[src/rtl/hash_display_sequencer.sv]
// Sequences SHA-256 runs and presents the captured digest one 16-bit word at a time.
// The AUTO_SCAN_EN macro adds tick-driven auto-scan of the displayed word.
module hash_display_sequencer #(
  parameter int DWELL   = 500,
  parameter int TIMEOUT = 4096
) (
  input  logic         sysclk_125mhz,
  input  logic         rst,
  input  logic         go,
  input  logic         step,
  input  logic         tick,
  input  logic         hash_done,
  input  logic [255:0] hash_digest,
  output logic         hash_start,
  output logic [3:0]   word_sel,
  output logic [15:0]  word,
  output logic         busy,
  output logic         valid,
  output logic         err,
  output logic [1:0]   fsm_state
);

  // Handshake: hash_start is a one-cycle request; the core answers with a
  // one-cycle hash_done strobe and hash_digest is sampled only with it.
  typedef enum logic [1:0] {
    IDLE  = 2'd0,
    START = 2'd1,
    WAIT  = 2'd2,
    SHOW  = 2'd3
  } state_t;

  localparam int CW = $clog2(TIMEOUT + 1);
  localparam logic [CW-1:0] WAIT_LAST = CW'(TIMEOUT - 1);

  state_t        state;
  state_t        state_next;
  logic          go_q;
  logic          step_q;
  logic          go_rise;
  logic          step_rise;
  logic [CW-1:0] wait_cnt;
  logic          timeout_hit;
  logic [255:0]  digest;
  logic          advance;

  assign go_rise     = go & ~go_q;
  assign step_rise   = step & ~step_q;
  assign timeout_hit = (wait_cnt == WAIT_LAST);

  always_ff @(posedge sysclk_125mhz or negedge rst) begin
    if (!rst) begin
      go_q   <= 1'b0;
      step_q <= 1'b0;
    end else begin
      go_q   <= go;
      step_q <= step;
    end
  end

  always_ff @(posedge sysclk_125mhz or negedge rst) begin
    if (!rst) state <= IDLE;
    else      state <= state_next;
  end

  always_comb begin
    state_next = state;
    case (state)
      IDLE:  if (go_rise) state_next = START;
      START: state_next = WAIT;
      WAIT: begin
        if (hash_done)        state_next = SHOW;
        else if (timeout_hit) state_next = IDLE;
      end
      SHOW:  if (go_rise) state_next = START;
      default: state_next = IDLE;
    endcase
  end

  assign hash_start = (state == START);
  assign busy       = (state == START) || (state == WAIT);
  assign fsm_state  = state;

  // Counter idles at zero outside WAIT, so every WAIT entry starts from 0.
  always_ff @(posedge sysclk_125mhz or negedge rst) begin
    if (!rst)                wait_cnt <= '0;
    else if (state != WAIT)  wait_cnt <= '0;
    else                     wait_cnt <= wait_cnt + 1'b1;
  end

  always_ff @(posedge sysclk_125mhz or negedge rst) begin
    if (!rst) begin
      valid  <= 1'b0;
      err    <= 1'b0;
      digest <= '0;
    end else begin
      if (((state == IDLE) || (state == SHOW)) && go_rise) begin
        valid <= 1'b0;
        err   <= 1'b0;
      end else if (state == WAIT) begin
        if (hash_done) begin
          digest <= hash_digest;
          valid  <= 1'b1;
        end else if (timeout_hit) begin
          valid <= 1'b0;
          err   <= 1'b1;
        end
      end
    end
  end

`ifdef AUTO_SCAN_EN
  localparam int DW = $clog2(DWELL + 1);
  localparam logic [DW-1:0] DWELL_LAST = DW'(DWELL - 1);

  logic [DW-1:0] dwell_cnt;
  logic          dwell_hit;

  assign dwell_hit = tick && (dwell_cnt == DWELL_LAST);

  // A step edge restarts the dwell and absorbs a coincident expiry.
  always_ff @(posedge sysclk_125mhz or negedge rst) begin
    if (!rst)                      dwell_cnt <= '0;
    else if (state != SHOW)        dwell_cnt <= '0;
    else if (step_rise)            dwell_cnt <= '0;
    else if (dwell_hit)            dwell_cnt <= '0;
    else if (tick)                 dwell_cnt <= dwell_cnt + 1'b1;
  end

  assign advance = (state == SHOW) && (step_rise || dwell_hit);
`else
  logic        unused_tick;
  logic [31:0] unused_dwell;
  assign unused_tick  = tick;
  assign unused_dwell = DWELL;
  assign advance      = (state == SHOW) && step_rise;
`endif

  always_ff @(posedge sysclk_125mhz or negedge rst) begin
    if (!rst)                               word_sel <= 4'd0;
    else if ((state == WAIT) && hash_done)  word_sel <= 4'd0;
    else if (advance)                       word_sel <= word_sel + 4'd1;
  end

  assign word = digest[{word_sel, 4'b0000} +: 16];

endmodule

[config.mk]
export PLATFORM = ihp-sg13g2
export DESIGN_NAME = hash_display_sequencer
export DESIGN_NICKNAME = d
export VERILOG_FILES = /design/src/rtl/hash_display_sequencer.sv
export SDC_FILE = /design/constraint.sdc
export NUM_CORES = 1
export LEC_CHECK = 0
export BUFFER_PORTS_ARGS = -buffer_cell sg13g2_buf_1
export CAP_MARGIN = 10
export CORE_MARGIN = 35
export CORE_UTILIZATION = 42
export CTS_BUF_LIST = sg13g2_buf_16
export DETAILED_ROUTE_END_ITERATION = 8
export PLACE_DENSITY = 0.65
export SYNTH_ARGS = -nofsm -noshare
export SYNTH_HDL_FRONTEND = slang
export SYNTH_SLANG_ARGS = --single-unit
[constraint.sdc]
create_clock -name sysclk_125mhz -period 1.7 [get_ports sysclk_125mhz]
set_input_delay 0.17 -clock sysclk_125mhz [delete_from_list [all_inputs] [get_ports sysclk_125mhz]]
set_output_delay 0.17 -clock sysclk_125mhz [all_outputs]
set_load 0.05 [all_outputs]
==> key figures, run 1 <==
Routing
  • Post-route DRC: 0
  • Drt via density: 6.20
  • Wire per inst: 41.7 µm
  • Routed Antenna Nets: 0
  • DR iter-0 viols: 291
  • DR WL Metal3: 27300 µm
  • Post-Route WL: 54000 µm
  • Vias: 8043
  • Wire length on Metal4: 368 µm
  • Total iterations of the first detailed-routing run: 4
  • Metal2 wire length: 26300 µm

Worst setup path
  • Worst setup startpoint: word_sel[0]
  • Worst setup EP type: output port
  • WP data arrival: 1.47 ns
  • Worst path required time: 1.53 ns
  • Crit-path max FO: 8
  • Crit Path Category: reg2out
  • R2R Path Start: fsm_state[0]
  • CP Launch Type: register

Place
  • DPL Wire Length: 45000 µm
  • Buffers on Ports: 286
  • Gp weighted congestion: 0.585
  • Placed cell area: 26300 µm²

STA
  • RSZ-0062 raised after global routing: yes
  • Relative max-transition margin: 88.6%
  • Pins over their fanout limit: 0
  • Tcrit/Tclk final: 96.5%
  • Setup TNS: 0 ns
  • Clk_skew: 0.00544 ns
  • Setup violators final: 0
  • Hold Vio Cnt, Final: 0
  • Worst-margin pin slew: 0.286 ns
  • Max Clk Rate: 0.610 GHz
  • Period minus WS final: 1.64 ns
  • Fin. max-slew vios: 0

Pwr
  • Clk pwr share: 21.6%
  • NetSw: 0.00644 W
  • Pleak: 1810 nW
  • Power Density: 994 nW/µm²
  • Internal: 0.0221 W
  • Sw frac: 22.5%
  • Sequential power share: 49.9%
  • Comb pwr share: 28.5%
  • Peak supply drop: 0.00898 V

Die
  • Top-Level Pins: 288
  • Die span in y: 304 µm
  • Tap cells: 0
  • Initial core utilization: 42.7%
  • Core ar.: 53900 µm²
  • Rows: 61
  • Die Area: 92400 µm²
  • DIE WIDTH: 304 µm

Job
  • Max-Cap Viols: 0

Global routing
  • Largest net degree at the start of global routing: 9
  • Antenna violations before repair: 0
  • Vias in the first global route: 9358
  • Gr usage total: 7.52%
  • GRT overflow: 0
  • First-pass GRT wire length: 77200 µm

Final layout
  • Area growth syn-to-layout: 24.8%
  • Design area: 28700 µm²
  • ANT cells: 0
  • Util after Layout: 53.3%
  • Nets: 1555
  • Filler Cell Count: 2744
  • Proportion of layout cells with a drive suffix above 1: 11.5%

Synth
  • Synth Instances: 857
  • Most area-consuming cells after synthesis: dfrbpq_1 (59%), mux2_1 (23%), mux4_1 (8.3%), buf_2 (1.3%), nor2_1 (1.0%)
  • Count of distinct cell types in the synthesized netlist: 27
  • Yosys reg bits: 279
  • Largest area contributor in the netlist: dfrbpq_1
  • Top cell type's share of synthesized area: 59.4%
  • Mean post-synth cell area: 26.8 µm²
  • Syn_nets: 1119
  • Synthesis Warnings: 1
  • Sequential share of the synthesized area: 59.4%
  • Synth Cell Area: 23000 µm²

Clocking
  • CTS Buffer Depth: 3
  • H-Tree Level Count: 3
  • CTS tree: built
  • CTS Sinks: 279
  • Clk Latency, worst-skew pair: 0.26 ns
  • Reg clk slew, reported paths: 0.02 ns
  • CTS Buf Count: 44
  • Root Buffer: buf_16

Min path
  • Hold path startpoint: hash_digest[76]
  • Hold Crit Class: in2reg

Status
  • Run status: complete, no violations
[stage by stage]
| step | worst slack, ns | total power (W) | cells | hold slack [ns] |
|---|---|---|---|---|
| 2_1_floorplan | 0.0287 | 0.0195 | 857 | 0.202 |
| 3_3_place_gp | 0.169 | 0.0223 | 1239 | 0.269 |
| 3_5_place_dp | 0.108 | 0.0224 | 1240 | 0.271 |
| 4_1_cts | -0.0180 | 0.0287 | 1292 | 0.0551 |
| 5_1_grt | -0.0571 | 0.0297 | 1297 | 0.0539 |
| 6_report | 0.0601 | 0.0286 | 1297 | 0.0938 |
[registers in the layout (all words and copies together) (netlist names)]
signal and cells:
digest 256, err 1, wait_cnt 13, valid 1
step_q 1, word_sel 4, fsm_state 2, go_q 1
[critical path, cell delays in order (launching register included)]
cell      delay [ns]
dfrbpq_2        0.21
buf_8           0.11
buf_8           0.09
buf_2           0.17
mux4_1          0.28
mux4_1          0.24
buf_8           0.12
[power groups by stage]
stage / sequential (W) / clock (W) / combinational (W)
CTS: 0.0143 / 0.00622 / 0.00817
floorplan: 0.0140 / 0 / 0.00552
finish: 0.0142 / 0.00617 / 0.00814
global route: 0.0145 / 0.00644 / 0.00872
global placement: 0.0143 / 0 / 0.00804
detailed placement: 0.0143 / 0 / 0.00808
[per-layer routing]
layer	share of wire, %	up-vias	global-route usage, %
Metal5	0.0056	-	0
Metal4	0.68	2	0
Metal3	51	38	13.8
Metal2	49	3718	16.5
Metal1	-	4285	-
[cell families (layout without fill, tap and decap cells)]
group           count (synthesis)  in the layout  synth area share [%]
simple gates                  109            109                  4.07
buf+inv                        65            505                  2.31
mux                           337            337                  30.9
compound gates                 51             51                  2.28
xor+xnor                       16             16                  1.01
flops                         279            279                  59.4
[synthesized netlist by cell type]
master    number
a21oi_1       12
nand3_1        7
xor2_1        11
a22oi_1        9
a221oi_1       3
nand2_1       20
buf_1         24
xnor2_1        5
nand4_1        4
nor3_1         4
inv_1          7
nor4_1         1
nor2b_1        6
nor2_1        33
and2_1         7
nor4_2         2
a21o_1         8
mux2_1       287
nand2b_1      13
o21ai_1       19
buf_2         32
or3_1          1
or2_1         10
buf_4          2
and4_1         1
dfrbpq_1     279
mux4_1        50
[cell usage in the layout, fill, tap and decap left out, drive strengths merged, types with 4 or more instances in the layout]
cell type  count
buf          495
mux2         287
dfrbpq       279
mux4          50
nor2          33
nand2         20
o21ai         19
nand2b        13
a21oi         12
xor2          11
or2           10
a22oi          9
inv            8
a21o           8
nand3          7
and2           7
nor2b          6
xnor2          5
nand4          4
nor3           4
[what timing repair did]
action	in CTS	in global routing
pin swaps	1	7
gates resized for setup	13	13
setup endpoints to repair	14	44
endpoints found under the hold margin	2	0
setup buffers	0	5
hold buffers	2	0
[worst paths after layout]
check / end / slack, ns / cells after the start
max in group asynchronous: digest[175] / 0.77 / 5
min: digest[76] / 0.09 / 2
min reg2reg: err / 0.31 / 1
max reg2reg: digest[89] / 0.19 / 7
max: word[14] / 0.06 / 6
min in group asynchronous: digest[138] / 0.24 / 1
[cell type report]
class	count	area [µm²]	area share (%)
clock buffers	49	2220	7.74
inverters	7	38.1	0.133
multi-input cells	513	8850	30.8
flip-flops and latches	279	13700	47.6
clock inverters	1	5.44	0.0190
repair buffers	448	3930	13.7
Note: power is estimated with default switching activity, not from simulation.
==> run 2, diff against run 1 <==
- CORE_ASPECT_RATIO: default -> 0.9
- CORE_MARGIN: 35 -> 30
- PLACE_DENSITY: 0.65 -> 0.66
==> run 2 against run 1 <==
  * Sequential power barely moved
  * Via count rose by 0.94%
  * Clock skew about the same
  * Worst hold slack better by 0.0013 ns
  * Maximum frequency rose by 0.50%
  * Critical path type unchanged
  * Largest cell class unchanged
==> key figures, run 2 (synthesis gave the netlist of run 1 again) <==
Status
  • Run status: complete, no violations

Global routing
  • Antenna violations before repair: 0
  • GRT overflow: 0
  • Largest net degree at the start of global routing: 9
  • Gr usage total: 7.83%
  • First-pass GRT wire length: 75400 µm
  • Vias in the first global route: 9385

Final layout
  • Largest regs: digest: 256 flops, wait_cnt: 13 flops, word_sel: 4 flops
  • Util after Layout: 53.6%
  • Max FFs per register: 256
  • Multi-input gate area: 8840 µm²
  • Nets: 1567
  • Commonest non-fill, non-tap cell in the layout: buf_1
  • Reg area: 13700 µm²
  • Proportion of layout cells with a drive suffix above 1: 11.8%
  • Filler Cell Count: 2770
  • Area growth syn-to-layout: 25.7%
  • Commonest cells after routing, fill and taps aside: buf_1 (366), mux2_1 (286), dfrbpq_1 (276)
  • ANT cells: 0
  • Most flop-heavy register: digest

STA
  • RSZ-0062 raised after global routing: yes
  • Pins over their fanout limit: 0
  • Setup violators final: 0
  • Max Clk Rate: 0.613 GHz
  • Hold Vio Cnt, Final: 0
  • Relative max-transition margin: 86.7%
  • Period minus WS final: 1.63 ns
  • Worst-margin pin slew: 0.335 ns
  • Fin. max-slew vios: 0
  • Tcrit/Tclk final: 96.0%
  • WHS: 0.0952 ns
  • Clk_skew: 0.00516 ns

Clocking
  • CTS Sinks: 279
  • Clk Latency, worst-skew pair: 0.26 ns
  • CTS Buffer Depth: 3
  • H-Tree Level Count: 3
  • CTS Buf Count: 44
  • CTS tree: built
  • Root Buffer: buf_16
  • Reg clk slew, reported paths: 0.02 ns

Routing
  • Drt via density: 6.20
  • Routed Antenna Nets: 0
  • Wire per inst: 40.3 µm
  • Post-route DRC: 0
  • DR iter-0 viols: 271
  • Post-Route WL: 52700 µm
  • Total iterations of the first detailed-routing run: 4
  • Vias: 8119

Place
  • DPL Wire Length: 43400 µm
  • Gp weighted congestion: 0.576
  • Buffers on Ports: 286

Worst setup path
  • Crit Path Category: reg2out
  • CP Launch Type: register
  • CP Cell Sequence: buf_8 > buf_16 > buf_4 > mux4_1 > mux4_1 > buf_8
  • Slack of the worst reg-to-reg path: 0.29 ns
  • WP data arrival: 1.46 ns
  • Crit-path max FO: 8
  • Largest stage delay on the critical path: 0.30 ns
  • CP max-delay cell: mux4_1
  • Worst setup EP type: output port
  • Worst path required time: 1.53 ns

Die
  • Top-Level Pins: 288
  • Die Area: 86500 µm²
  • Rows: 58
  • Initial core utilization: 42.6%
  • Core ar.: 54000 µm²
  • Tap cells: 0
  • Die span in y: 282 µm
  • DIE WIDTH: 307 µm

Job
  • Max-Cap Viols: 0

Pwr
  • Peak supply drop: 0.0178 V
  • Power Density: 990 nW/µm²
  • Pleak: 1810 nW

Min path
  • Hold Crit Class: in2reg
==> run 2: changes by cell type in the layout (fill, tap and decap cells not counted), sizes merged <==
cell  before  now
buf      495  507
==> run 2: layer usage <==
| layer | track usage (%) | vias up | routed length, µm |
|---|---|---|---|
| Metal1 | - | 4313 | - |
| Metal2 | 17.2 | 3755 | 25900 |
| Metal3 | 14.3 | 51 | 26600 |
| Metal4 | 0 | 0 | 195 |
| Metal5 | 0 | - | 0 |
==> run 2: critical path, delay by kind of cell (launching register included) <==
kind     cells  cell delay (ns)
mux          2             0.54
buf+inv      4             0.44
flops        1             0.22
==> run 2: path summary, 6_finish.rpt <==
path                                 start           to  cells after the start
max                            word_sel[0]      word[6]                      6
min                        hash_digest[65]   digest[65]                      2
max reg2reg                   fsm_state[1]   digest[34]                      6
min reg2reg                    digest[156]  digest[156]                      1
max in group asynchronous              rst   digest[28]                      4
min in group asynchronous              rst   digest[75]                      2
==> run 2: what timing repair did <==
item / in CTS / in global routing
setup buffers: 1 / 10
hold buffers: 2 / 0
resized for setup: 15 / 13
setup endpoints to repair: 16 / 16
pin swaps: 4 / 5
endpoints found under the hold margin: 2 / 0
==> run 2: per-stage QoR <==
stage	setup TNS [ns]	worst slack (ns)	instances	power, W	instance area, µm²
after CTS	0	0.000641	1299	0.0287	28800
after floorplan	0	0.0287	857	0.0195	23000
final	0	0.0683	1309	0.0286	28900
after global routing	-0.0957	-0.0276	1309	0.0297	28900
after detailed placement	0	0.156	1246	0.0224	26400
after global placement	0	0.162	1246	0.0223	26400
==> run 2: final cells by class <==
class | count | area share, %
timing repair buffer | 460 | 14.3
clock inverter | 1 | 0.0188
inverter | 7 | 0.132
sequential | 279 | 47.3
multi-input combinational | 513 | 30.6
clock buffer | 49 | 7.69
==> run 2: power by group <==
part	total [W]	internal [W]	switching, W
Sequential	0.0143	0.0132	0.00110
Clock	0.00617	0.00419	0.00198
Combinational	0.00819	0.00482	0.00337
==> run 3, diff against run 2 <==
- ABC_AREA: default -> 1
==> run 3 against run 2 <==
  * Routed wire length rose by 20%
  * First-iteration DRC count is 110% higher
  * Clock power increased by 0.6%
  * Worst hold slack got worse by 0.027 ns
  * Final area up 3.6%
  * The run now ends with negative setup slack unresolved
  * Non-clock buffer count increased by 58
  * Clock-buffer cell count unchanged
  * Utilization is 1.8 points higher
  * Total power increased by 2.3%
  * Sequential power about the same
  * Synthesized cell count is 40% higher
  * Largest cell class unchanged
  * Critical path type unchanged
==> key figures, run 3 <==
Status
  • Run status: finished, violations left
  • Failing checks: negative setup slack

Routing
  • DR iter-0 viols: 574
  • Drt via density: 6.11
  • Post-Route WL: 63100 µm
  • Wire per inst: 37.2 µm
  • Routed Antenna Nets: 0
  • Post-route DRC: 0
  • Total iterations of the first detailed-routing run: 5
  • Vias: 10400

Die
  • Initial core utilization: 42.7%
  • Rows: 58
  • Top-Level Pins: 288
  • Die span in y: 282 µm
  • DIE WIDTH: 307 µm
  • Die Area: 86800 µm²
  • Core ar.: 54100 µm²
  • Tap cells: 0

Final layout
  • Filler Cell Count: 2841
  • Non-Filler Instances: 1695
  • Nets: 1953
  • Max FFs per register: 256
  • Commonest cells after routing, fill and taps aside: buf_1 (390), dfrbpq_1 (276), mux2_1 (190)
  • Design area: 30000 µm²
  • Commonest non-fill, non-tap cell in the layout: buf_1
  • Area growth syn-to-layout: 29.7%
  • ANT cells: 0
  • Multi-input gate area: 8500 µm²
  • Largest regs: digest: 256 flops, wait_cnt: 13 flops, word_sel: 4 flops
  • Reg area: 13700 µm²
  • Util after Layout: 55.4%
  • Most flop-heavy register: digest
  • Proportion of layout cells with a drive suffix above 1: 13.5%

Job
  • Max-Cap Viols: 0

Global routing
  • Metal2 usage: 21.3%
  • GR Layer Usage Metal4: 0.346%
  • Gr usage total: 9.24%
  • Largest net degree at the start of global routing: 9
  • Global route hottest layer: Metal2
  • GRT overflow: 0
  • Antenna violations before repair: 2
  • Vias in the first global route: 11000
  • First-pass GRT wire length: 88800 µm
  • GR Util Metal3: 15.9%

STA
  • Setup violators final: 1
  • Final worst slack: -0.00501 ns
  • Period minus WS final: 1.71 ns
  • RSZ-0062 raised after global routing: yes
  • Max Clk Rate: 0.587 GHz
  • Clk_skew: 0.00482 ns
  • Hold Vio Cnt, Final: 0
  • Worst-margin pin slew: 0.378 ns
  • Tcrit/Tclk final: 100%
  • Relative max-transition margin: 84.9%
  • Fin. max-slew vios: 0
  • Pins over their fanout limit: 0

Place
  • Post-placement cell count: 1623
  • Dpl ws: -0.0868 ns
  • Placed cell area: 26900 µm²
  • DPL Wire Length: 52000 µm
  • Gp weighted congestion: 0.567
  • Buffers on Ports: 286

Worst setup path
  • WP data arrival: 1.54 ns
  • Largest stage delay on the critical path: 0.21 ns
  • CP top delay family: buffers and inverters
  • CP Cell Sequence: buf_2 > nor2_2 > inv_4 > buf_8 > buf_4 > a21oi_1 > o21ai_1 > and3_1 > a22oi_1 > buf_8
  • Crit path buf inv count: 5
  • Crit-path max FO: 8
  • Crit Path Category: reg2out
  • Most used cell, CP: buf_8
  • CP max-delay cell: dfrbpq_2
  • Worst setup EP type: output port
  • Worst path required time: 1.53 ns
  • CP Launch Type: register

Pwr
  • Sw frac: 25.8%
  • Internal: 0.0217 W
  • Power Density: 978 nW/µm²
  • Comb pwr share: 30.6%
  • Clk pwr share: 21.2%
  • Peak supply drop: 0.0210 V
  • Sequential power share: 48.2%
  • Pleak: 1740 nW
  • NetSw: 0.00756 W

Synth
  • Mean post-synth cell area: 19.2 µm²
  • Largest area contributor in the netlist: dfrbpq_1
  • Most area-consuming cells after synthesis: dfrbpq_1 (59%), mux2_1 (15%), o21ai_1 (5.4%), nand2_1 (3.5%), nor2_1 (3.0%)
  • Synthesis Warnings: 1
  • Synth Cell Area: 23100 µm²
  • Sequential share of the synthesized area: 59.2%
  • Yosys reg bits: 279
  • Syn_nets: 1466
  • Count of distinct cell types in the synthesized netlist: 27
  • Top cell type's share of synthesized area: 59.2%
  • Top cells by count, synth: dfrbpq_1 (279), mux2_1 (190), o21ai_1 (137), nand2_1 (111), inv_1 (100)
  • Synth Flop Type: dfrbpq_1
  • Synth Instances: 1204
  • Most numerous cell in the Yosys netlist: dfrbpq_1

Clocking
  • CTS Sinks: 279
  • CTS Buffer Depth: 3
  • Clk Latency, worst-skew pair: 0.27 ns
  • H-Tree Level Count: 3
  • Root Buffer: buf_16
  • CTS tree: built
  • Reg clk slew, reported paths: 0.02 ns
  • CTS Buf Count: 44

Min path
  • Hold Crit Class: in2reg
## run 3: cell count changes after synthesis, moves of 27 or more
cell and delta:
nor2_1 +61, mux2_1 -97, nand2_1 +91, buf_2 -28
inv_1 +93, nor3_1 +27, buf_1 +49, a21oi_1 +44
mux4_1 -50, o21ai_1 +118
## run 3: per-stage QoR
stage	TNS, ns	power (W)	hold slack, ns
after floorplan	0	0.0187	0.202
after global placement	-0.0529	0.0223	0.267
after detailed placement	-0.415	0.0225	0.271
after CTS	-0.167	0.0291	0.0263
after global routing	-0.892	0.0304	0.0323
final	-0.00501	0.0293	0.0682
## run 3: area by class of cell
cell class	instances	share of cell area, %
sequential	279	45.6
multi-input combinational	747	28.4
timing repair buffer	518	16.6
clock buffer	49	7.42
inverter	101	1.93
clock inverter	1	0.0182
## run 3: final timing paths
check                                 start           to  slack [ns]  cells past startpoint
setup / recovery                word_sel[0]      word[8]      -0.005                     10
hold / removal             hash_digest[255]  digest[255]        0.07                      3
setup reg to reg               fsm_state[1]   digest[40]        0.18                      9
hold reg to reg                 wait_cnt[0]  wait_cnt[0]        0.28                      1
max in group asynchronous               rst  digest[239]        0.72                      5
min in group asynchronous               rst  digest[182]        0.44                      2
## run 3: cells by family after synthesis
logic type	count (synthesis)	synth area share, %
AOI/OAI and AO/OA	225	9.20
muxes	190	14.9
DFF	279	59.2
and+or+nand+nor	332	11.9
buffers and inverters	178	4.84
## run 3: metal layers
metal	vias to the layer above	wire length, µm
Metal5	-	44
Metal4	6	2080
Metal3	242	29900
Metal2	4785	31100
Metal1	5321	-
## run 3: power by group through the flow
stage               Sequential (W)  Combinational [W]  Clock [W]
floorplan                   0.0139            0.00485          0
global placement            0.0142            0.00818          0
detailed placement          0.0142            0.00831          0
CTS                         0.0142            0.00872    0.00623
global route                0.0143            0.00960    0.00646
finish                      0.0141            0.00896    0.00621
## run 3: worst register-to-register path, stage delays in order (launching register included)
cell,delay [ns]
dfrbpq_1,0.21
inv_1,0.06
nor2_1,0.12
inv_1,0.07
nor2_2,0.16
buf_8,0.16
buf_8,0.09
buf_1,0.18
buf_2,0.18
mux2_1,0.18
## run 3: timing repair
action,in CTS,in global routing
setup buffers,13,8
endpoints found under the hold margin,2,0
setup endpoints to repair,30,24
gates resized for setup,74,37
pin swaps,14,24
hold buffers,2,0
